## config.mk

```make
export PLATFORM = asap7
export DESIGN_NAME = ibr128_opmode_dec
export DESIGN_NICKNAME = d
export VERILOG_FILES = /design/src/rtl/ibr128_pkg.sv /design/src/rtl/ibr128_chain_state.sv /design/src/rtl/ibr128_opmode_dec.sv
export SDC_FILE = /design/constraint.sdc
export NUM_CORES = 2
export LEC_CHECK = 0
export CORE_AREA = 1.2 1.2 38.5 42.4
export CORNER = BC
export CTS_CLUSTER_SIZE = 20
export DETAILED_ROUTE_END_ITERATION = 7
export DIE_AREA = 0 0 39.7 43.6
export DONT_BUFFER_PORTS = 1
export GPL_ROUTABILITY_DRIVEN = 1
export GPL_TIMING_DRIVEN = 0
export SETUP_SLACK_MARGIN = 20.0
export SYNTH_ARGS = -nofsm -noshare
export SYNTH_HDL_FRONTEND = slang
export SYNTH_HIERARCHICAL = 1
export SYNTH_MINIMUM_KEEP_SIZE = 0
export SYNTH_SLANG_ARGS = --single-unit
export TNS_END_PERCENT = 20
```

## constraint.sdc

```tcl
# times in ps, capacitances in fF
create_clock -name Clk -period 290 [get_ports Clk]
set_input_delay 29 -clock Clk [delete_from_list [all_inputs] [get_ports Clk]]
set_output_delay 29 -clock Clk [all_outputs]
set_load 5 [all_outputs]
```

## src/rtl/ibr128_pkg.sv

```systemverilog
// Types and constants shared by the IBR-128 encrypt- and decrypt-side mode controllers.
// Operating modes, decrypt FSM states and the block width live here.
package ibr128_pkg;

  localparam int BLOCK_W = 128;

  typedef enum logic [1:0] {
    OM_NONE = 2'd0,
    OM_CBC  = 2'd1,
    OM_OFB  = 2'd2,
    OM_CTR  = 2'd3
  } opmode_t;

  typedef enum logic [1:0] {
    ST_IDLE  = 2'd0,
    ST_ISSUE = 2'd1,
    ST_WAIT  = 2'd2,
    ST_OUT   = 2'd3
  } dec_state_t;

  // OFB and CTR run the core forwards to make keystream; CBC needs the inverse cipher.
  function automatic logic mode_encrypt(input opmode_t mode);
    return (mode == OM_OFB) || (mode == OM_CTR);
  endfunction

endpackage

```

## src/rtl/ibr128_chain_state.sv

```systemverilog
// Per-message chaining state for the decrypt side: CBC chain, OFB feedback and CTR counter.
// All three reload from {IV, 0} on reset or message open; each advances only on its own strobe.
module ibr128_chain_state
  import ibr128_pkg::*;
#(
  parameter int IV_W  = 32,
  parameter int CTR_W = 32
) (
  input  logic               Clk,
  input  logic               RstN,
  input  logic [IV_W-1:0]    IV,
  input  logic               load,
  input  logic               upd_cbc,
  input  logic               upd_ofb,
  input  logic               upd_ctr,
  input  logic [BLOCK_W-1:0] ct_q,
  input  logic [BLOCK_W-1:0] e_data,
  output logic [BLOCK_W-1:0] chain,
  output logic [BLOCK_W-1:0] feedback,
  output logic [BLOCK_W-1:0] counter
);

  localparam int IV_SHIFT = BLOCK_W - IV_W;

  logic [BLOCK_W-1:0] iv_block;
  logic [CTR_W-1:0]   ctr_lo_next;

  // IV sits in the most significant bits; the rest of the block starts at zero.
  assign iv_block    = BLOCK_W'(IV) << IV_SHIFT;
  assign ctr_lo_next = counter[CTR_W-1:0] + CTR_W'(1);

  always_ff @(posedge Clk) begin
    if (!RstN || load) begin
      chain    <= iv_block;
      feedback <= iv_block;
      counter  <= iv_block;
    end else begin
      if (upd_cbc) chain <= ct_q;
      if (upd_ofb) feedback <= e_data;
      // Only the low CTR_W bits count; they wrap and never carry into the upper bits.
      if (upd_ctr) counter <= {counter[BLOCK_W-1:CTR_W], ctr_lo_next};
    end
  end

endmodule

```

## src/rtl/ibr128_opmode_dec.sv

```systemverilog
// Decrypt-side mode controller for the IBR-128 block cipher: takes ciphertext blocks,
// drives the shared block core (CBC decrypt, OFB/CTR keystream) and returns plaintext.
//
// Handshake: a ciphertext block transfers on a cycle where cipherValid and cipherAccept are
// both high; cipherAccept is offered only in IDLE with Enable=1, OB=0 and out of reset.
// plainReady is a one-cycle pulse with plainText valid; plainText then holds until the next result.
module ibr128_opmode_dec
  import ibr128_pkg::*;
#(
  parameter int IV_W  = 32,
  parameter int CTR_W = 32
) (
  input  logic               Clk,
  input  logic               RstN,
  input  logic               Enable,
  input  logic [1:0]         SOM,
  input  logic               OB,
  input  logic [IV_W-1:0]    IV,
  input  logic               SA,
  input  logic [BLOCK_W-1:0] cipherText,
  input  logic               cipherValid,
  output logic               cipherAccept,
  output logic [BLOCK_W-1:0] plainText,
  output logic               plainReady,
  output logic               encrypt,
  output logic               block_start,
  output logic [BLOCK_W-1:0] pData,
  output logic               sa,
  input  logic               block_ready,
  input  logic [BLOCK_W-1:0] eData,
  output dec_state_t         dbg_state
);

  dec_state_t         state_q, state_d;
  opmode_t            mode_q;
  opmode_t            som_mode;
  logic [BLOCK_W-1:0] ct_q;
  logic [BLOCK_W-1:0] chain, feedback, counter;
  logic [BLOCK_W-1:0] issue_data, pt_core;
  logic               run, take, core_done;

  assign som_mode     = opmode_t'(SOM);
  assign run          = Enable && !OB;
  assign cipherAccept = RstN && run && (state_q == ST_IDLE);
  assign take         = cipherAccept && cipherValid;
  assign core_done    = run && (state_q == ST_WAIT) && block_ready;
  assign dbg_state    = state_q;

  ibr128_chain_state #(
    .IV_W  (IV_W),
    .CTR_W (CTR_W)
  ) u_chain_state (
    .Clk      (Clk),
    .RstN     (RstN),
    .IV       (IV),
    .load     (OB),
    .upd_cbc  (core_done && (mode_q == OM_CBC)),
    .upd_ofb  (core_done && (mode_q == OM_OFB)),
    .upd_ctr  (core_done && (mode_q == OM_CTR)),
    .ct_q     (ct_q),
    .e_data   (eData),
    .chain    (chain),
    .feedback (feedback),
    .counter  (counter)
  );

  always_ff @(posedge Clk) begin
    if (!RstN) begin
      state_q <= ST_IDLE;
    end else begin
      state_q <= state_d;
    end
  end

  // OB and a dropped Enable both abandon the block in flight; nothing is retired.
  always_comb begin
    state_d = state_q;
    if (!run) begin
      state_d = ST_IDLE;
    end else begin
      case (state_q)
        ST_IDLE:  if (cipherValid) state_d = (som_mode == OM_NONE) ? ST_OUT : ST_ISSUE;
        ST_ISSUE: state_d = ST_WAIT;
        ST_WAIT:  if (block_ready) state_d = ST_OUT;
        ST_OUT:   state_d = ST_IDLE;
        default:  state_d = ST_IDLE;
      endcase
    end
  end

  // Core input is chosen from the live SOM at accept so it is ready during ISSUE.
  always_comb begin
    issue_data = cipherText;
    case (som_mode)
      OM_OFB:  issue_data = feedback;
      OM_CTR:  issue_data = counter;
      default: issue_data = cipherText;
    endcase
  end

  always_comb begin
    pt_core = eData ^ ct_q;
    if (mode_q == OM_CBC) pt_core = eData ^ chain;
  end

  // Outputs are registered one step ahead of the state they belong to.
  always_ff @(posedge Clk) begin
    if (!RstN) begin
      mode_q      <= OM_NONE;
      ct_q        <= '0;
      plainText   <= '0;
      plainReady  <= 1'b0;
      encrypt     <= 1'b0;
      block_start <= 1'b0;
      pData       <= '0;
      sa          <= 1'b0;
    end else begin
      block_start <= 1'b0;
      plainReady  <= 1'b0;
      if (take) begin
        ct_q   <= cipherText;
        mode_q <= som_mode;
        sa     <= SA;
        if (som_mode == OM_NONE) begin
          plainText  <= cipherText;
          plainReady <= 1'b1;
        end else begin
          block_start <= 1'b1;
          pData       <= issue_data;
          encrypt     <= mode_encrypt(som_mode);
        end
      end
      if (core_done) begin
        plainText  <= pt_core;
        plainReady <= 1'b1;
      end
    end
  end

endmodule

```

# Word level (Yosys, flattened, before mapping)
# Index checks and enable logic that the tools add are counted.
[op_classes] eq_ne=10 muxes=19 reduce_logical=24 bitwise_logic=3 add_sub_neg=1
[op_table] operator="128-bit 2-to-1 mux" count=9
[op_table] operator="128-bit one-hot mux with 2 select lines" count=1
[op_table] operator="128-bit bitwise XOR" count=2
[op_table] operator="32-bit by 1-bit adder with 32-bit output (second input constant)" count=1
[op_table] operator="32-bit 2-to-1 mux" count=1
[op_table] operator="2-bit equality test (second input constant)" count=6
[op_table] operator="2-bit AND reduction" count=5
[op_table] operator="1-bit logical AND" count=9
[op_table] operator="2-bit one-hot mux with 4 select lines" count=1
[op_table] operator="2-bit nonzero test" count=4
[op_table] operator="2-bit 2-to-1 mux" count=3
[op_table] operator="2-bit by 1-bit equality test with 1-bit output (second input constant)" count=2
[op_table] operator="2-bit logical NOT" count=2
[op_table] operator="1-bit 2-to-1 mux" count=4
[op_table] operator="2-bit != test (second input constant)" count=2
[op_table] operator="1-bit logical NOT" count=2
[op_table] operator="1-bit logical OR" count=2
[op_table] operator="1-bit inverter" count=1
[word_totals] inputBits=297 register_bits=712 elab_cells=72

# Longest topological paths before layout
[depth] ltp_word=7 ltp_mapped=11

# Cells and area by module
# Netlist, hierarchy kept.
[by_module_without_submodules] module="ibr128_opmode_dec" instances=1 area_each_um2=325.426 cells_per_inst=2735
[by_module_without_submodules] module="ibr128_chain_state" instances=1 area_each_um2=206.744 cells_per_inst=1800

# Worst setup path after synthesis
# Ideal clock, no wire load.
[synth_path] path_type="reg2reg" from="reg mode_q[1]" to="reg u_chain_state.counter[13]" setup_ps=15.0 t_arrival_ps=252.5 path_slack_ps=22.4 path_stages_with_launch=12 cell_sequence="DFFHQNx1 -> BUFx3 -> BUFx4f -> BUFx2 -> OR4x1 -> INVx1 -> INVx1 -> OR4x1 -> BUFx2 -> OR5x1 -> XNOR2x2 -> AND2x2"
[synth_between] elab_chain_len=2
[synth_rtl] element="start: declaration" line_no="ibr128_opmode_dec.sv:35" source="opmode_t mode_q;"
[synth_rtl] element="start signal: assignment" line_no="ibr128_opmode_dec.sv:122" source="mode_q <= som_mode;"
[synth_rtl] element="2-bit equality test" line_no="ibr128_opmode_dec.sv:59" source=".upd_ctr (core_done && (mode_q == OM_CTR)),"
[synth_rtl] element="1-bit logical AND" line_no="ibr128_opmode_dec.sv:59"
[synth_rtl] element="end signal: assignment" line_no="ibr128_chain_state.sv:36" source="counter <= iv_block;"
[synth_rtl] element="end signal: assignment" line_no="ibr128_chain_state.sv:41" source="if (upd_ctr) counter <= {counter[BLOCK_W-1:CTR_W], ctr_lo_next};"
[synth_rtl] element="end: declaration" line_no="ibr128_chain_state.sv:20" source="output logic [BLOCK_W-1:0] counter"
# No other way between the ends.
# A chain may end at the register's enable or synchronous reset.

# Worst setup path in the final report
[layout_path] from="reg state_q[0], in the netlist dbg_state[0]" to="reg u_chain_state.counter[13]"
[layout_between] elab_chain_len=4
[layout_rtl] element="start: declaration" line_no="ibr128_opmode_dec.sv:34" source="dec_state_t state_q, state_d;"
[layout_rtl] element="start signal: assignment" line_no="ibr128_opmode_dec.sv:71" source="state_q <= state_d;"
[layout_rtl] element="2-bit equality test" line_no="ibr128_opmode_dec.sv:46" source="assign core_done = run && (state_q == ST_WAIT) && block_ready;"
[layout_rtl] element="1-bit logical AND (2 in series)" line_no="ibr128_opmode_dec.sv:46"
[layout_rtl] element="1-bit logical AND" line_no="ibr128_opmode_dec.sv:59"
# No other way between the ends.

==> flow_summary_export.csv <==
group,metric,value,unit
floorplanning,rows,152,
finish,final_common_cell,"BUFx2",
placement,place_area,546.0,sq um
grt,grt_pass1_vias,38836,
drt,viasPerCell,7.283,
worst_setup_path,crit_slowest_cell,"DFFHQNx2",
worst_hold_path,hold_path_class,"in2reg",
clock_tree,cts_num_sinks,712,
pwr,power_frac_clock,34.2,%
floorplanning,core_area,0.001527,sq mm
worst_setup_path,worst-setup-path-type,"reg2reg",
floorplanning,die_area,0.001731,sq mm
clock_tree,clock_path_buffers,3,
sta,setup_viol,0,
outcome,status,"completed",
worst_setup_path,worstSetupEndpoint,"u_chain_state/counter[13]",
pwr,max-vdd-ir-drop,8.975,mV
grt,grt_first_pass_wirelength,25.11,mm
finish,register_area,207.6,sq um
worst_setup_path,reg2reg_setup_slack,19,ps
synth,syn_area_per_cell,0.1173,sq um
finish,instances_no_fill,6338,
floorplanning,die_w,39.70,um
synth,synthArstFlopShare,0,%
grt,grt_max_degree,21,
drt,dr.pass1.iters,4,
drt,antenna_left,0,
finish,fin_nets,6242,
pwr,seq_power_share,48.3,%
synth,synth_cells,4535,
pwr,p_int,5876,uW
sta,clock_skew,8.005,ps
clock_tree,cts-htree-levels,2,
drt,wl_per_cell,2.899,um
placement,dpl.hpwl,13.16,mm
synth,ys_seq_elements,712,
sta,hold_ws,3.798,ps
run,maxCapViolations,0,
sta,slew_violations,0,
clock_tree,numCtsBuffers,42,
worst_setup_path,cpPeakStageDelay,48,ps
worst_setup_path,timing.rr.end,"u_chain_state/counter[13]",
worst_setup_path,path_cells,"INVx4 -> OR3x1 -> OR4x1 -> INVx2 -> INVx2 -> OR4x1 -> BUFx3 -> OR5x1 -> XNOR2x2 -> AND2x2",
synth,ys_top_cells_by_area,"DFFHQNx1 (39%), OA211x2 (13%), INVx1 (9.6%), NAND2x1 (5.4%), BUFx2 (4.8%)",
finish,final_cell_mix,"BUFx2 (1621), INVx1 (1161), DFFHQNx1 (710)",
worst_setup_path,r2r-start,"dbg_state[0]",
worst_hold_path,holdPathStages,4,
worst_setup_path,cp.arrival,339,ps
pwr,power_switching,2123,uW
pwr,power.density,12180,mW/mm^2
grt,grtUsagem3,21.86,%
sta,rsz0062_at_grt,"true",
drt,drc_errors,0,
synth,ys.flop_type,"DFFHQNx1",
pwr,swShare,26.54,%
drt,vias,46162,
sta,hold_viol_final,0,
finish,syn_to_final_growth,23.41,%
floorplanning,fp.dieH,43.60,um
worst_setup_path,end_kind,"register",
placement,gp_congestion,0.6255,
grt,grt_use_m2,28.68,%
sta,worst_pin_slew,91.07,ps
sta,slew_headroom,71.54,%
placement,portBuffers,0,
floorplanning,ioPinCount,560,
drt,wl,18.38,mm
finish,design_area,656.7,sq um
drt,first_iter_violations,1116,
finish,insertedDiodeCount,0,
clock_tree,cts_root_buffer,"BUFx8",
worst_setup_path,r2r_cells,10,
worst_setup_path,critPathLaunch,"dbg_state[0]",
grt,grt_use_total,11.98,%
sta,fmax,3683,MHz
clock_tree,cts_tree,"built",
synth,synth_largest_area_cell,"DFFHQNx1",
clock_tree,clkTransAtPathRegs,13,ps
finish,drive_above_1_share,47.66,%
placement,dp.cells,4979,
synth,synth.top_cell.area_share,39.01,%
grt,overflow,0,
synth,synth_warnings,33,
sta,period_needed,271.5,ps
grt,grt-busiest-layer,"M2",
finish,multi_input_area,241.3,sq um
pwr,finalPower,7999,uW
synth,synth_area,532.2,sq um
worst_setup_path,path_max_fanout,10,
sta,timing.final.crit_share,93.62,%
synth,yosysUniqueCellTypes,35,
worst_setup_path,critPathLaunchType,"register",
pwr,p_comb_share,17.5,%
clock_tree,clkLatencyLatePin,81,ps
pwr,power_leakage,0.4520,uW
synth,seq_area_frac_synth,39.01,%
grt,m4_usage,6.851,%
worst_setup_path,crit_required,358,ps
floorplanning,initial_core_util,34.85,%
finish,final.fill_count,7536,
[per-layer routing]
layer	vias to the layer above	wire, um
M4	346	3134
M2	24690	6845
M3	3837	8008
M5	8	385
M7	-	0
M1	17279	-
M6	2	3
[state kept, by name, summed over array words and instances (netlist names)]
| signal | count |
|---|---|
| ct_q | 128 |
| pData | 128 |
| plainText | 128 |
| u_chain_state/chain | 128 |
| u_chain_state/feedback | 128 |
| u_chain_state/counter | 64 |
| dbg_state | 2 |
| mode_q | 2 |
| block_start | 1 |
| encrypt | 1 |
| plainReady | 1 |
| sa | 1 |
[power by group through the flow]
stage | clock (uW) | sequential (uW) | combinational, uW
after CTS | 2730 | 3860 | 1290
after global placement | 0 | 3980 | 947
after global routing | 2840 | 3860 | 1450
after floorplan | 0 | 3980 | 824
final | 2740 | 3860 | 1400
after detailed placement | 0 | 3980 | 950
[cells in the mapped netlist (2+ instances only)]
cell type     n
NOR2x1       67
OR2x2       136
AO21x1      262
NAND2x2       2
OR3x4         2
OA211x2     582
BUFx2       351
OA21x2       69
AND2x4        4
OR3x1       149
OAI21x1      13
AOI21x1     128
OR5x1         7
AO222x2     127
INVx1      1164
BUFx3        45
NAND2x1     328
DFFHQNx1    712
INVx3         2
XNOR2x1      32
AND3x2        4
XNOR2x2     110
AND4x1        4
AND2x2       19
OR4x1        18
BUFx6f       15
AND3x1      175
[per-stage QoR]
| step | utilization (%) | worst slack [ps] | setup TNS (ps) |
|---|---|---|---|
| floorplan | - | 22.42 | 0 |
| global placement | 35.76 | -36.66 | -1077 |
| detailed placement | 35.76 | -35.88 | -1022 |
| CTS | 41.65 | 16.76 | 0 |
| global route | 43.01 | 14.51 | 0 |
| finish | 43.01 | 18.50 | 0 |
[final cells by class]
type	instances	area share, %
Multi-Input combinational cell	2242	36.74
Clock inverter	5	0.1332
Tie cell	64	0.4262
Timing Repair Buffer	1303	14.49
Inverter	1167	7.795
Sequential cell	712	31.62
Buffer	413	5.011
Tap cell	381	1.692
Clock buffer	51	2.098
[critical path: cells and delay by family, from the launching register on]
kind / cells / cell delay [ps]
XOR/XNOR: 1 / 21
buffers and inverters: 4 / 53
flip-flops: 1 / 48
AND/OR/NAND/NOR: 5 / 133
[cell families after synthesis]
group                     share of synthesized area [%]
buffers and inverters                             15.64
xor gates and xnor gates                          4.367
AOI/OAI and AO/OA                                 25.67
and+or+nand+nor                                   15.30
DFF                                               39.01
other                                          0.008219
[worst min-delay path by stage]
stage                     slack (ps)                           to       start
after floorplan                   33   u_chain_state/counter[100]       IV[4]
after global placement            33   u_chain_state/counter[107]      IV[11]
after detailed placement          33   u_chain_state/counter[107]      IV[11]
after CTS                        -38               plainText[118]  eData[118]
after global routing           -0.09  u_chain_state/feedback[127]  eData[127]
final                              4                  block_start      SOM[1]
[repair_timing]
| item | 4_1_cts | 5_1_grt |
|---|---|---|
| pin swaps | 6 | 1 |
| gates resized for setup | 25 | 16 |
| hold buffers | 1011 | 282 |
| hold endpoints to repair | 584 | 296 |
| setup buffers | 10 | 0 |
| endpoints found under the setup margin | 165 | 211 |
Power figures use the tool's default switching activity.
